--- config.mk ---
export PLATFORM = asap7
export DESIGN_NAME = m4_result_writer_flat
export DESIGN_NICKNAME = d
export VERILOG_FILES = /design/src/rtl/m4_result_writer_if.sv /design/src/rtl/m4_result_writer.sv /design/src/flat_wrapper.sv
export SDC_FILE = /design/constraint.sdc
export NUM_CORES = 1
export LEC_CHECK = 0
export BUFFER_PORTS_ARGS = -buffer_cell BUFx2_ASAP7_75t_R
export CORE_MARGIN = 2
export CORE_UTILIZATION = 45
export CORNER = BC
export DETAILED_ROUTE_END_ITERATION = 8
export PLACE_DENSITY = 0.68
export RECOVER_POWER = 100
export SETUP_SLACK_MARGIN = 5.0
export SYNTH_ARGS = -nofsm -noshare
export SYNTH_HDL_FRONTEND = slang
export SYNTH_SLANG_ARGS = --single-unit
--- constraint.sdc ---
# times in ps, capacitances in fF
create_clock -name clock -period 240 [get_ports clock]
set_clock_uncertainty 5 [all_clocks]
set_input_delay 48 -clock clock [delete_from_list [all_inputs] [get_ports clock]]
set_output_delay 48 -clock clock [all_outputs]
set_load 1 [all_outputs]
--- src/rtl/m4_result_writer_if.sv ---
// Result stream in and M4 write port out, as one bundle.
// slave: the writer. master: the upstream producer and the M4 observer.
interface m4_result_writer_if #(
    parameter int DATA_W = 128,
    parameter int ADDR_W = 16
);
    logic              in_valid;
    logic [DATA_W-1:0] in_data;
    logic              in_ready;
    logic              M4_WriteEnable;
    logic [ADDR_W-1:0] M4_WriteAddress;
    logic [DATA_W-1:0] M4_WriteBus;

    modport slave (
        input  in_valid, in_data,
        output in_ready,
        output M4_WriteEnable, M4_WriteAddress, M4_WriteBus
    );

    modport master (
        output in_valid, in_data,
        input  in_ready,
        input  M4_WriteEnable, M4_WriteAddress, M4_WriteBus
    );
endinterface

--- src/rtl/m4_result_writer.sv ---
// Result sink: buffers words in a FIFO and drains them into M4.
// Ports: clock, reset_n, start, word_count, busy, done, bus (stream + M4).
module m4_result_writer #(
    parameter int                 DATA_W     = 128,
    parameter int                 ADDR_W     = 16,
    parameter int                 FIFO_DEPTH = 4,
    parameter logic [ADDR_W-1:0]  BASE_ADDR  = '0
) (
    input  logic                clock,
    input  logic                reset_n,
    input  logic                start,
    input  logic [ADDR_W-1:0]   word_count,
    output logic                busy,
    output logic                done,
    m4_result_writer_if.slave   bus
);

    localparam int AW = $clog2(FIFO_DEPTH);
    localparam int PW = AW + 1;

    typedef enum logic [1:0] {
        S_IDLE,
        S_RUN,
        S_DONE
    } state_e;

    state_e              state_q;
    logic [ADDR_W-1:0]   target_q;
    logic [ADDR_W-1:0]   acc_cnt_q;
    logic [ADDR_W-1:0]   wr_cnt_q;
    logic [PW-1:0]       wptr_q;
    logic [PW-1:0]       rptr_q;
    logic [DATA_W-1:0]   mem_q [FIFO_DEPTH];
    logic                we_q;
    logic [ADDR_W-1:0]   addr_q;
    logic [DATA_W-1:0]   data_q;
    logic                busy_q;
    logic                done_q;

    logic fifo_empty;
    logic fifo_full;
    logic in_ready_d;
    logic push;
    logic pop;

    // Extra pointer bit separates full from empty when indices match.
    assign fifo_empty = (wptr_q == rptr_q);
    assign fifo_full  = (wptr_q[PW-1] != rptr_q[PW-1]) &&
                        (wptr_q[AW-1:0] == rptr_q[AW-1:0]);

    assign in_ready_d = (state_q == S_RUN) && !fifo_full &&
                        (acc_cnt_q < target_q);
    assign push = bus.in_valid && in_ready_d;
    assign pop  = (state_q == S_RUN) && !fifo_empty;

    assign bus.in_ready        = in_ready_d;
    assign bus.M4_WriteEnable  = we_q;
    assign bus.M4_WriteAddress = addr_q;
    assign bus.M4_WriteBus     = data_q;
    assign busy                = busy_q;
    assign done                = done_q;

    // Storage only; validity is tracked by the pointers.
    always_ff @(posedge clock) begin
        if (push) begin
            mem_q[wptr_q[AW-1:0]] <= bus.in_data;
        end
    end

    always_ff @(posedge clock or negedge reset_n) begin
        if (!reset_n) begin
            state_q   <= S_IDLE;
            target_q  <= '0;
            acc_cnt_q <= '0;
            wr_cnt_q  <= '0;
            wptr_q    <= '0;
            rptr_q    <= '0;
            we_q      <= 1'b0;
            addr_q    <= '0;
            data_q    <= '0;
            busy_q    <= 1'b0;
            done_q    <= 1'b0;
        end else begin
            we_q <= 1'b0;

            if (push) begin
                wptr_q    <= wptr_q + PW'(1);
                acc_cnt_q <= acc_cnt_q + ADDR_W'(1);
            end

            if (pop) begin
                rptr_q   <= rptr_q + PW'(1);
                wr_cnt_q <= wr_cnt_q + ADDR_W'(1);
                we_q     <= 1'b1;
                addr_q   <= BASE_ADDR + wr_cnt_q;
                data_q   <= mem_q[rptr_q[AW-1:0]];
            end

            unique case (state_q)
                S_IDLE, S_DONE: begin
                    if (start) begin
                        target_q  <= word_count;
                        acc_cnt_q <= '0;
                        wr_cnt_q  <= '0;
                        wptr_q    <= '0;
                        rptr_q    <= '0;
                        if (word_count != '0) begin
                            state_q <= S_RUN;
                            busy_q  <= 1'b1;
                            done_q  <= 1'b0;
                        end else begin
                            state_q <= S_DONE;
                            busy_q  <= 1'b0;
                            done_q  <= 1'b1;
                        end
                    end
                end
                S_RUN: begin
                    // Reached only after the last strobe has been issued.
                    if (wr_cnt_q == target_q) begin
                        state_q <= S_DONE;
                        busy_q  <= 1'b0;
                        done_q  <= 1'b1;
                    end
                end
                default: begin
                    state_q <= S_IDLE;
                    busy_q  <= 1'b0;
                    done_q  <= 1'b0;
                end
            endcase
        end
    end

endmodule

--- src/flat_wrapper.sv ---
// flat-port wrapper written by rule: the top's interface ports become plain ports
module m4_result_writer_flat 
#(
    parameter int                 DATA_W     = 128,
    parameter int                 ADDR_W     = 16,
    parameter int                 FIFO_DEPTH = 4,
    parameter logic [ADDR_W-1:0]  BASE_ADDR  = '0
)
  (clock, reset_n, start, word_count, busy, done, bus_in_valid, bus_in_data, bus_in_ready, bus_M4_WriteEnable, bus_M4_WriteAddress, bus_M4_WriteBus);
  m4_result_writer_if #(.DATA_W(DATA_W), .ADDR_W(ADDR_W)) bus_i ();
  input  logic clock;
  input  logic reset_n;
  input  logic start;
  input  logic [ADDR_W-1:0] word_count;
  output logic busy;
  output logic done;
  input wire logic [$bits(bus_i.in_valid)-1:0] bus_in_valid;
  input wire logic [$bits(bus_i.in_data)-1:0] bus_in_data;
  output wire logic [$bits(bus_i.in_ready)-1:0] bus_in_ready;
  output wire logic [$bits(bus_i.M4_WriteEnable)-1:0] bus_M4_WriteEnable;
  output wire logic [$bits(bus_i.M4_WriteAddress)-1:0] bus_M4_WriteAddress;
  output wire logic [$bits(bus_i.M4_WriteBus)-1:0] bus_M4_WriteBus;
  assign bus_i.in_valid = bus_in_valid;
  assign bus_i.in_data = bus_in_data;
  assign bus_in_ready = bus_i.in_ready;
  assign bus_M4_WriteEnable = bus_i.M4_WriteEnable;
  assign bus_M4_WriteAddress = bus_i.M4_WriteAddress;
  assign bus_M4_WriteBus = bus_i.M4_WriteBus;
  m4_result_writer #(.DATA_W(DATA_W), .ADDR_W(ADDR_W), .FIFO_DEPTH(FIFO_DEPTH), .BASE_ADDR(BASE_ADDR)) u_core (.clock(clock), .reset_n(reset_n), .start(start), .word_count(word_count), .busy(busy), .done(done), .bus(bus_i));
endmodule
# [After elaboration in Yosys (flattened, before gate mapping)]
# Memories as Yosys holds them, arrays and structs flattened. A register that Yosys moved wholly into a read port is not among the register bits.
# Index checks and enable logic that the tools add are counted.
[classes] n_reduce_logical=13 n_mux=27 addsub=4 n_lt_le_gt_ge=1 n_eq_ne=8
[op_table] cell="2-to-1 mux 16 bit" count=6
[op_table] cell="adder 16 x 1 -> 16 bit (second input constant)" count=2
[op_table] cell="2-to-1 mux 3 bit" count=6
[op_table] cell="equality test 16 bit" count=1
[op_table] cell="less-than comparator 16 bit" count=1
[op_table] cell="nonzero test 16 bit" count=1
[op_table] cell="2-to-1 mux 1 bit" count=9
[op_table] cell="adder 3 x 1 -> 3 bit (second input constant)" count=2
[op_table] cell="2-to-1 mux 2 bit" count=3
[op_table] cell="logical AND 1 bit" count=5
[op_table] cell="inequality test 2 bit (second input constant)" count=2
[op_table] cell="one-hot mux 1 bit (2 select lines)" count=2
[op_table] cell="one-hot mux 2 bit (2 select lines)" count=1
[op_table] cell="AND reduction 2 bit" count=2
[op_table] cell="equality test 3 bit" count=1
[op_table] cell="logical NOT 1 bit" count=3
[op_table] cell="equality test 2 x 1 -> 1 bit (second input constant)" count=1
[op_table] cell="equality test 2 bit" count=1
[op_table] cell="equality test 2 bit (second input constant)" count=1
[op_table] cell="logical NOT 2 bit" count=1
[op_table] cell="OR reduction 2 bit" count=1
[op_table] cell="inequality test 1 bit" count=1
[totals] reg_bits=75 ramBits=512 output_inout_bits=148 memories=1 word_cells=64 input_bits=148
[memory_table] name="u_core.mem_q" words=4 width=128 read_ports=1 rd_ports_with_merged_regs=1 write_ports=1 line="m4_result_writer.sv:33" rtl="logic [DATA_W-1:0] mem_q [FIFO_DEPTH];"

# [Depth between registers and ports, before layout]
# Gate-level depths: netlist (run 1).
[logic_depth] ltp_word=9 mapped_depth=11 ltp_nobuf=7

# [Worst setup path before layout (run 1)]
# OpenSTA, ideal clock, no wires.
[synth_path] kind="register to register" start="register u_core.target_q[14]" end="register u_core.wptr_q[1]" period_less_slack_ps=275.4 arrival_ps=255.7 required_time_ps=220.3 stages_incl_launch_ff=11 n_path_buf=3 slack_ps=-35.4 setup_ps=14.7 cell_sequence="DFFASRHQNx1 > XNOR2x1 > AND2x2 > AND4x1 > AOI211x1 > OA211x2 > BUFx6f > BUFx6f > BUFx4f > AOI21x1 > OA21x2"
[synth_via] elab_chain_len=6
[synth_rtl] element="start, declared" line="m4_result_writer.sv:28" rtl="logic [ADDR_W-1:0] target_q;"
[synth_rtl] element="start signal, assigned" line="m4_result_writer.sv:102" rtl="target_q <= word_count;"
[synth_rtl] element="less-than comparator 16 bit *" line="m4_result_writer.sv:52" rtl="(acc_cnt_q < target_q);"
[synth_rtl] element="logical AND 1 bit *" line="m4_result_writer.sv:51" rtl="assign in_ready_d = (state_q == S_RUN) && !fifo_full &&"
[synth_rtl] element="logical AND 1 bit *" line="m4_result_writer.sv:53" rtl="assign push = bus.in_valid && in_ready_d;"
[synth_rtl] element="2-to-1 mux 3 bit *" line="m4_result_writer.sv:86" rtl="if (push) begin"
[synth_rtl] element="2-to-1 mux 3 bit" line="m4_result_writer.sv:101" rtl="if (start) begin"
[synth_rtl] element="2-to-1 mux 3 bit *" line="m4_result_writer.sv:99" rtl="unique case (state_q)"
[synth_rtl] element="end signal, assigned" line="m4_result_writer.sv:87" rtl="wptr_q <= wptr_q + PW'(1);"
[synth_rtl] element="end, declared" line="m4_result_writer.sv:31" rtl="logic [PW-1:0] wptr_q;"
# Mark *: on every way between the ends. The rest lies on a longest branch, timed or not.
# A chain may end at the register's enable or synchronous reset.

# [Worst setup path after layout (run 1)]
[layout_path] start="register u_core.acc_cnt_q[15]" end="output port bus_in_ready"
[layout_via] elab_chain_len=2
[layout_rtl] element="start, declared" line="m4_result_writer.sv:29" rtl="logic [ADDR_W-1:0] acc_cnt_q;"
[layout_rtl] element="start signal, assigned" line="m4_result_writer.sv:88" rtl="acc_cnt_q <= acc_cnt_q + ADDR_W'(1);"
[layout_rtl] element="less-than comparator 16 bit" line="m4_result_writer.sv:52"
[layout_rtl] element="logical AND 1 bit" line="m4_result_writer.sv:51"
[layout_rtl] element="end, declared" line="flat_wrapper.sv:19" rtl="output wire logic [$bits(bus_i.in_ready)-1:0] bus_in_ready;"
# No other way between the ends.

==> results of run 1 <==
area by class of cell:
cell class,count,area (um2)
fillers,4888,399
tie cells,201,8.79
well taps,296,8.63
clock inverters,14,2.30
repair buffers,1145,131
inverters,442,19.6
flip-flops and latches,713,225
clock buffers,57,14.7
multi-input cells,2060,215
layer usage:
metal	track usage [%]	up-vias	part of all wire, %
M1	-	13600	-
M2	26.4	20200	36
M3	23.1	2486	50
M4	2.28	265	12
M5	1.99	0	2.9
M6	0	0	0
M7	0	-	0
registers in the layout (all words and copies together), names as in the netlist:
| signal | flops |
|---|---|
| u_core.rptr_q | 3 |
| u_core.bus.M4_WriteBus | 128 |
| u_core.wr_cnt_q | 16 |
| u_core.bus.M4_WriteAddress | 16 |
| u_core.wptr_q | 3 |
| u_core.mem_q | 512 |
| u_core.acc_cnt_q | 16 |
| u_core.state_q | 2 |
| u_core.bus.M4_WriteEnable | 1 |
| u_core.target_q | 16 |
power groups by stage:
stage / combinational (mW) / sequential [mW] / clock, mW
final: 16.4 / 10.2 / 3.42
after global placement: 13.2 / 10.2 / 0
after detailed placement: 13.3 / 10.3 / 0
after floorplan: 11.0 / 10.2 / 0
after global routing: 17.0 / 10.3 / 3.54
after CTS: 15.2 / 10.2 / 3.42
cell families (layout without fill, tap and decap cells):
logic type	Yosys count	after routing	synth area share, %
XOR/XNOR	34	34	1.17
other	1	201	0.00937
AND/OR/NAND/NOR	885	888	16.7
AO/OA/AOI/OAI	1138	1138	24.7
flip-flops	713	713	48.3
buffers and inverters	717	1658	9.12
synth_stat cells:
cell type	number	area, um2
AOI22x1	1	0.146
AO222x2	1	0.175
AO21x1	562	49.2
AO22x1	6	0.787
AO221x1	2	0.292
AND2x4	2	0.292
NAND2x2	1	0.146
OAI22x1	4	0.583
INVx2	1	0.0583
OR4x1	8	0.816
OA222x2	1	0.175
XOR2x2	18	2.89
OA21x2	126	12.9
AND2x2	43	3.76
DFFASRHQNx1	201	76.2
OA211x2	261	30.4
BUFx6f	19	2.77
BUFx3	45	3.94
XNOR2x2	15	2.41
XNOR2x1	1	0.175
AO31x2	1	0.233
AND4x1	6	0.612
OR2x2	8	0.700
BUFx12f	1	0.262
AND3x1	161	14.1
OR3x1	115	10.1
BUFx4f	22	2.57
AOI211x1	3	0.525
AND5x1	1	0.117
OAI21x1	6	0.700
NOR2x1	264	23.1
AO32x1	4	0.467
INVx1	441	19.3
OR5x1	6	0.700
NAND3x1	1	0.160
DFFHQNx1	512	149
TIEHIx1	1	0.0437
NAND2x1	269	23.5
BUFx2	188	13.7
AOI21x1	160	18.7
timing repair:
item	4_1_cts	5_1_grt
hold buffers	363	8
endpoints found under the hold margin	555	8
setup buffers	70	64
gates cloned	113	20
gates resized for setup	527	227
setup endpoints to repair	666	658
pin swaps	59	50
tightest hold or removal path, stage by stage:
cell and delay, ps:
BUFx2 11, BUFx2 13, AND3x1 10, AO21x1 12
metrics by stage:
step           worst slack [ps]  area [um2]  cells
6_report                  -72.4         625   4928
5_1_grt                   -83.9         625   4928
4_1_cts                   -82.1         611   4882
3_5_place_dp              -41.0         520   4266
3_3_place_gp              -48.1         520   4266
2_1_floorplan             -29.3         489   3688
worst min-delay path by stage:
stage                                       from                              to  cells past startpoint
floorplan                                reset_n   u_core.acc_cnt_q[0]$_DFF_PN0_                      0
finish                           bus_in_data[21]   u_core.mem_q[0][21]$_DFFE_PP_                      4
detailed placement  u_core.mem_q[0][0]$_DFFE_PP_    u_core.mem_q[0][0]$_DFFE_PP_                      1
global route                      bus_in_data[1]    u_core.mem_q[0][1]$_DFFE_PP_                      4
global placement    u_core.mem_q[0][0]$_DFFE_PP_    u_core.mem_q[0][0]$_DFFE_PP_                      1
CTS                             bus_in_data[114]  u_core.mem_q[1][114]$_DFFE_PP_                      4
==> results by group, run 1 <==
Status
  – Status: finished, violations left
  – Failing checks: negative setup slack

Critical path
  – Worst-path maximum fanout: 3
  – Worst R2R Start: u_core.acc_cnt_q[15]$_DFF_PN0_
  – CP peak stage delay: 45 ps
  – Critical-path top delay cell: DFFASRHQNx1
  – Reg2reg setup slack: -64 ps
  – Worst setup path class: flop to primary output
  – CP startpoint: u_core.acc_cnt_q[15]$_DFF_PN0_
  – CP most frequent cell: BUFx3
  – CP required: 187 ps
  – R2R cell count: 13
  – Crit-path cells: XNOR2x2 > AND2x4 > AND4x1 > BUFx3 > NAND2x2 > BUFx3 > OA21x2 > BUFx3
  – Crit end category: primary output
  – Worst Path Buf+Inv: 3
  – Worst setup path end: bus_in_ready
  – WP data arrival: 259 ps
  – Crit path max-delay family: simple AND/OR/NAND/NOR gates
  – Critical path depth: 8
  – Crit Reg-Reg Endpoint: u_core.mem_q[3][84]$_DFFE_PP_
  – Startpoint Class: flop

CTS
  – Clock root buffer: BUFx8
  – CTS tree: built
  – CTS sink cnt: 713
  – H-tree depth: 2
  – Worst-skew pair later-pin latency: 77 ps
  – CTS buffer count: 39
  – Longest Clk Path Bufs: 3
  – Clk slew on worst S/H paths: 15 ps

Layout
  – Util after Layout: 61.0%
  – Antenna Diode Count: 0
  – Area grow syn2layout: 33.8%
  – Commonest cells after routing, fill and taps aside: 688 x BUFx2, 562 x AO21x1, 512 x DFFHQNx1
  – Final nets: 4750
  – Most common cell after layout, fill and taps aside: BUFx2
  – Fraction of layout cells with a size suffix above 1: 42.3%

Run
  – Max Cap Viol: 0

Timing
  – Post-layout worst setup margin: -72.4 ps
  – Fmax: 3200 MHz
  – Hold Violations, Final: 0
  – Hold_ws: 4.71 ps
  – Slew @ Worst Pin: 150 ps
  – Crit share post-route: 130%
  – Max-slew violations: 0
  – RSZ-0062 raised after global routing: yes
  – Min Tclk post-route: 312 ps
  – Setup TNS: -27701 ps
  – Final setup viols: 666
  – Rel. slew slack: 53.1%

Global routing
  – GRT overflow: 0
  – First-pass GRT wire length: 18.6 mm
  – Largest net degree at the start of global routing: 70
  – Vias in the first global route: 32100
  – Gr usage total: 11.1%

Floorplan
  – Core area: 1020 um2
  – FP Rows: 118
  – Die Y: 36.2 um
  – Chip Width: 36.2 um
  – Io pins: 296
  – Die ar.: 1310 um2
  – Starting density of the core: 45.6%

Routing
  – Drt total wl: 12.8 mm
  – WL M2: 4.57 mm
  – Antenna viol nets, final: 0
  – Routed via count: 36600
  – DR WL M3: 6.33 mm
  – Wire per inst: 2.59 um
  – DR iter-0 viols: 945
  – Post-route DRC: 0
  – First-pass detailed-route iteration total: 5
  – Routed wl M4: 1.49 mm
  – Vias per cell: 7.42

Power
  – Clock share of power: 11.4%
  – P_leak: 402 nW
  – Flop pwr share: 34.1%
  – PD cells: 48100 nW/um2
  – Psw: 10.4 mW
  – Sw Share: 34.7%
  – Internal power: 19.6 mW
  – Power share of the combinational group: 54.5%
  – Final Power: 30.0 mW
  – Peak VDD IR: 17700 uV

Place
  – RePlAce Congestion: 0.557
  – Port-buffer cells: 295
  – DP Wirelength: 7.48 mm

Worst hold path
  – Worst hold path type: primary input to flop

Yosys
  – Warnings from Yosys: 1
  – Register area share after synthesis: 48.3%
  – Mean Syn Cell Area: 0.134 um2
  – Synth cell types: 40
  – Mapped Cells: 3488
  – Cell area after synthesis: 467 um2
  – #FFs+latches synth: 713
Power figures use the tool's default switching activity.
==> inputs of run 2 (changes only) <==
- ABC_CLOCK_PERIOD_IN_PS: not set -> 240
- CORE_MARGIN: 2 -> not set
==> run 2 against run 1 <==
The flow still finishes with violations (negative setup slack). Wire length decreased by 5.3%. Highest routed layer is now M7. Power increased by 2.5%. Non-clock buffer count decreased by 39. Register-to-register slack improved by 15 ps. Hold slack got worse by 0.48 ps. Sequential share of layout area about the same. Design area about the same. Via count decreased by 1.7%. Die area decreased by 11%. Utilization decreased by 0.59 points.
==> results by group, run 2 (synthesized netlist as in run 1, its figures left out) <==
Timing
  – Hold Violations, Final: 0
  – Fmax: 3230 MHz
  – Post-layout worst setup margin: -69.2 ps
  – Rel. slew slack: 20.6%
  – Final setup viols: 676
  – Crit share post-route: 129%
  – RSZ-0062 raised after global routing: yes
  – Max-slew violations: 0
  – Min Tclk post-route: 309 ps
  – Slew @ Worst Pin: 254 ps

Critical path
  – WP data arrival: 256 ps
  – Crit-path cells: XNOR2x2 > AND2x4 > AND4x1 > BUFx3 > NAND2x2 > BUFx6f > OA21x2 > BUFx3
  – Startpoint Class: flop
  – CP most frequent cell: BUFx3
  – CP peak stage delay: 45 ps
  – Critical-path top delay cell: DFFASRHQNx1
  – Worst Path Buf+Inv: 3
  – Crit path max-delay family: simple AND/OR/NAND/NOR gates
  – Crit end category: primary output
  – CP required: 187 ps
  – Worst setup path class: flop to primary output
  – Worst-path maximum fanout: 4

CTS
  – CTS tree: built
  – Clk slew on worst S/H paths: 25 ps
  – H-tree depth: 2
  – Clock root buffer: BUFx8
  – Worst-skew pair later-pin latency: 75 ps
  – Longest Clk Path Bufs: 3
  – CTS sink cnt: 713
  – CTS buffer count: 38

Routing
  – Wire per inst: 2.47 um
  – Vias per cell: 7.35
  – First-pass detailed-route iteration total: 4
  – Drt total wl: 12.1 mm
  – Routed via count: 35900
  – Post-route DRC: 0
  – Antenna viol nets, final: 0
  – DR iter-0 viols: 839

Run
  – Max Cap Viol: 0

Layout
  – Util after Layout: 60.4%
  – Fraction of layout cells with a size suffix above 1: 42.1%
  – Area grow syn2layout: 33.8%
  – Most common cell after layout, fill and taps aside: BUFx2
  – Antenna Diode Count: 0
  – Seq. cell area: 225 um2
  – Max reg flops: 512
  – Post-Layout Cell Count: 4888
  – Area of the multi-input gates: 215 um2
  – Final nets: 4708
  – Commonest cells after routing, fill and taps aside: 658 x BUFx2, 562 x AO21x1, 512 x DFFHQNx1
  – Fill cells: 4860

Place
  – Dpl ws: -42.9 ps
  – Dpl cells: 4245
  – Port-buffer cells: 295
  – DP Wirelength: 6.98 mm
  – RePlAce Congestion: 0.553

Power
  – Final Power: 30.8 mW
  – P_leak: 401 nW
  – Power share of the combinational group: 55.6%
  – Internal power: 20.3 mW
  – Peak VDD IR: 19500 uV
  – Flop pwr share: 33.3%
  – Sw Share: 34.1%
  – PD cells: 49300 nW/um2
  – Psw: 10.5 mW
  – Clock share of power: 11.2%

Status
  – Failing checks: negative setup slack
  – Status: finished, violations left

Floorplan
  – Die ar.: 1170 um2
  – FP Rows: 119
  – Starting density of the core: 45.1%
  – Die Y: 34.2 um
  – Io pins: 296
  – Chip Width: 34.2 um
  – Core area: 1030 um2

Global routing
  – First-pass GRT wire length: 17.4 mm
  – Gr usage total: 11.5%
  – Largest net degree at the start of global routing: 85
  – Vias in the first global route: 31300
  – GRT overflow: 0

Worst hold path
  – Worst hold path type: primary input to flop
[run 2: cell types whose count changed in the layout (fill, tap and decap cells not counted), sizes merged]
cell     change
CKINVDC      -4
BUF         -36
AND2         -2
[run 2: worst reg2reg max path, stage delays in order (launching register included)]
cell	delay, ps
DFFASRHQNx1	45
XNOR2x2	24
AND2x4	14
AND4x1	25
AOI211x1	18
BUFx3	19
OA211x2	32
BUFx6f	19
BUFx12f	14
BUFx6f	24
BUFx12f	15
NOR2x2	13
AO21x1	12
[run 2: cell type report]
class / count / share of cell area (%)
clock buffer: 60 / 2.48
clock inverter: 10 / 0.133
inverter: 442 / 3.14
multi-input combinational: 2058 / 34.5
sequential: 713 / 36.1
tap: 298 / 1.39
tie: 201 / 1.41
timing repair buffer: 1106 / 20.9
[run 2: power by group through the flow]
stage	logic (mW)	registers [mW]	clock network (mW)
2_1_floorplan	11.0	10.2	0
3_3_place_gp	13.1	10.2	0
3_5_place_dp	13.2	10.3	0
4_1_cts	15.0	10.2	3.44
5_1_grt	17.7	10.4	3.56
6_report	17.1	10.2	3.44
[run 2: path summary, 6_finish.rpt]
kind	startpoint	endpoint	slack, ps	depth (start not counted)
setup / recovery	u_core.target_q[15]$_DFFE_PN0P_	bus_in_ready	-69	8
hold / removal	bus_in_data[12]	u_core.mem_q[2][12]$_DFFE_PP_	4	4
setup reg to reg	u_core.target_q[15]$_DFFE_PN0P_	u_core.mem_q[1][75]$_DFFE_PP_	-48	12
hold reg to reg	u_core.mem_q[0][0]$_DFFE_PP_	u_core.mem_q[0][0]$_DFFE_PP_	33	1
max in group asynchronous	reset_n	u_core.bus.M4_WriteBus[76]$_DFFE_PN0P_	139	3
min in group asynchronous	reset_n	u_core.bus.M4_WriteEnable$_DFF_PN0_	26	3
[run 2: what timing repair did]
item / in CTS / in global routing
pin swaps: 40 / 95
resized for setup: 472 / 322
gates cloned: 96 / 39
endpoints found under the setup margin: 624 / 672
hold buffers: 337 / 4
setup buffers: 43 / 82
endpoints found under the hold margin: 546 / 4
[run 2: layer usage]
layer / share of wire [%] / wire (um) / track usage, %
M2: 37 / 4440 / 27.5
M3: 50 / 6070 / 24.4
M4: 10 / 1260 / 2.10
M5: 2.6 / 310 / 2.03
M6: 0 / 0 / 0
M7: 0.0083 / 1 / 0
[run 2: through the flow]
stage | setup TNS (ps) | hold WS [ps] | cell area, um2
floorplan | -13050 | 26.1 | 489
global placement | -15502 | 32.6 | 518
detailed placement | -15217 | 32.8 | 518
CTS | -17362 | 0.0250 | 602
global route | -26457 | 0.121 | 625
finish | -21420 | 4.23 | 625
==> inputs of run 3 (changes only) <==
==> constraint.sdc (replaced) <==
# times in ps, capacitances in fF
create_clock -name clock -period 240 [get_ports clock]
set_clock_uncertainty 5 [all_clocks]
set_input_delay 0 -clock clock [delete_from_list [all_inputs] [get_ports clock]]
set_output_delay 0 -clock clock [all_outputs]
set_load 1 [all_outputs]
==> run 3 against run 2 <==
Critical endpoint is now u_core.bus.M4_WriteBus[6]$_DFFE_PN0P_. Clock power down 2%. Clock-buffer cell count grew 1. Hold slack worse by 0.37 ps. The flow still finishes with violations (negative setup slack). Power down 6.2%. Global-route usage increased by 0.072 points. Sequential power is essentially flat. Via count increased by 5.6%. Highest routed layer is now M5.
==> results by group, run 3 (synthesized netlist as in run 1, its figures left out) <==
Status
  – Status: finished, violations left
  – Failing checks: negative setup slack

Layout
  – Fraction of layout cells with a size suffix above 1: 46.2%
  – Fill cells: 4601
  – Area grow syn2layout: 37.0%
  – Max reg flops: 512
  – Final nets: 5211
  – Most common cell after layout, fill and taps aside: BUFx2
  – Antenna Diode Count: 0
  – Commonest cells after routing, fill and taps aside: 1244 x BUFx2, 562 x AO21x1, 512 x DFFHQNx1

Routing
  – Wire per inst: 2.24 um
  – DR iter-0 viols: 881
  – Vias per cell: 7.04
  – Antenna viol nets, final: 0
  – Post-route DRC: 0
  – First-pass detailed-route iteration total: 4
  – Drt total wl: 12.1 mm
  – Routed via count: 37900

Floorplan
  – FP Rows: 119
  – Die ar.: 1170 um2
  – Die Y: 34.2 um
  – Io pins: 296
  – Core area: 1030 um2
  – Chip Width: 34.2 um
  – Starting density of the core: 45.1%

Critical path
  – Crit end category: flop
  – Worst setup path class: flop to flop
  – CP required: 304 ps
  – Critical-path top delay cell: OA211x2
  – Startpoint Class: flop
  – Worst-path maximum fanout: 98
  – WP data arrival: 357 ps
  – CP peak stage delay: 81 ps
  – Crit-path cells: BUFx3 > BUFx10 > OA211x2 > OR3x1 > OA21x2

CTS
  – CTS tree: built
  – CTS buffer count: 38
  – Clock root buffer: BUFx8
  – H-tree depth: 2
  – Clk slew on worst S/H paths: 24 ps
  – Longest Clk Path Bufs: 3
  – Worst-skew pair later-pin latency: 76 ps
  – CTS sink cnt: 713

Timing
  – Min Tclk post-route: 293 ps
  – Final setup viols: 672
  – Fmax: 3410 MHz
  – Post-layout worst setup margin: -52.9 ps
  – RSZ-0062 raised after global routing: yes
  – Slew @ Worst Pin: 252 ps
  – Max-slew violations: 0
  – Hold_ws: 3.86 ps
  – Rel. slew slack: 21.3%
  – Hold Violations, Final: 0
  – Crit share post-route: 122%

Place
  – Dpl ws: -46.1 ps
  – DP Wirelength: 7.04 mm
  – RePlAce Congestion: 0.550
  – Port-buffer cells: 295

Power
  – Flop pwr share: 35.2%
  – Psw: 10.0 mW
  – P_leak: 396 nW
  – Power share of the combinational group: 53.0%
  – PD cells: 45100 nW/um2
  – Clock share of power: 11.7%
  – Internal power: 18.9 mW
  – Peak VDD IR: 17300 uV
  – Sw Share: 34.6%

Run
  – Max Cap Viol: 0

Worst hold path
  – Worst hold path type: primary input to flop

Global routing
  – First-pass GRT wire length: 17.9 mm
  – Vias in the first global route: 33900
  – GRT overflow: 0
  – Largest net degree at the start of global routing: 99
  – Gr usage total: 11.6%
## run 3: cell types whose count changed in the layout (fill, tap and decap cells not counted), sizes merged
cell / delta
BUF: +504
INV: -2
CKINVDC: +1
## run 3: through the flow
stage	util, %	cell area [um2]	cells	power [mW]	TNS, ps
floorplan	-	489	3688	21.2	-13050
global placement	50.1	518	4250	23.3	-17841
detailed placement	50.1	518	4250	23.4	-19867
CTS	59.9	619	5278	28.1	-16324
global route	61.9	640	5391	29.7	-27717
finish	61.9	640	5391	28.9	-23453
## run 3: repair_timing
action / in CTS / in global routing
setup endpoints to repair: 673 / 670
pin swaps: 22 / 29
cloned: 44 / 38
hold buffers: 881 / 40
setup buffers: 34 / 43
endpoints found under the hold margin: 764 / 36
gates resized for setup: 242 / 198
## run 3: layout make-up
type | instances | area [um2] | share of cell area [%]
Clock buffer | 61 | 15.2 | 2.38
Clock inverter | 9 | 0.919 | 0.144
Inverter | 442 | 19.5 | 3.04
Multi-Input combinational cell | 2058 | 210 | 32.9
Sequential cell | 713 | 225 | 35.3
Tap cell | 298 | 8.69 | 1.36
Tie cell | 201 | 8.79 | 1.37
Timing Repair Buffer | 1609 | 151 | 23.6
## run 3: critical path, delay by kind of cell, from the launching register on
kind            cells  cell delay (ps)
buf+inv             2               40
simple gates        1               26
compound gates      2               95
flops               1               44
## run 3: power by group through the flow
stage                     combinational (mW)  clock [mW]  sequential [mW]
after floorplan                         11.0           0             10.2
after global placement                  13.1           0             10.2
after detailed placement                13.2           0             10.3
after CTS                               14.5        3.39             10.1
after global routing                    15.9        3.51             10.3
final                                   15.3        3.38             10.2
## run 3: path summary, 6_finish.rpt
check / end / slack, ps / cells after the start / from
max reg2reg: u_core.bus.M4_WriteBus[6]$_DFFE_PN0P_ / -53 / 5 / u_core.rptr_q[0]$_DFF_PN0_
min reg2reg: u_core.mem_q[0][0]$_DFFE_PP_ / 33 / 1 / u_core.mem_q[0][0]$_DFFE_PP_
max in group asynchronous: u_core.wptr_q[0]$_DFF_PN0_ / 88 / 7 / reset_n
max: u_core.bus.M4_WriteBus[6]$_DFFE_PN0P_ / -53 / 5 / u_core.rptr_q[0]$_DFF_PN0_
min in group asynchronous: u_core.bus.M4_WriteBus[113]$_DFFE_PN0P_ / 4 / 6 / reset_n
min: u_core.mem_q[1][96]$_DFFE_PP_ / 4 / 8 / bus_in_data[96]
## run 3: routing by layer
| layer | vias up | routed length, um | track usage, % | share of wire [%] |
|---|---|---|---|---|
| M1 | 14500 | - | - | - |
| M2 | 20800 | 4470 | 27.9 | 37 |
| M3 | 2376 | 6130 | 24.4 | 51 |
| M4 | 251 | 1210 | 2.03 | 10 |
| M5 | 0 | 281 | 2.02 | 2.3 |
| M6 | 0 | 0 | 0 | 0 |
| M7 | - | 0 | 0 | 0 |
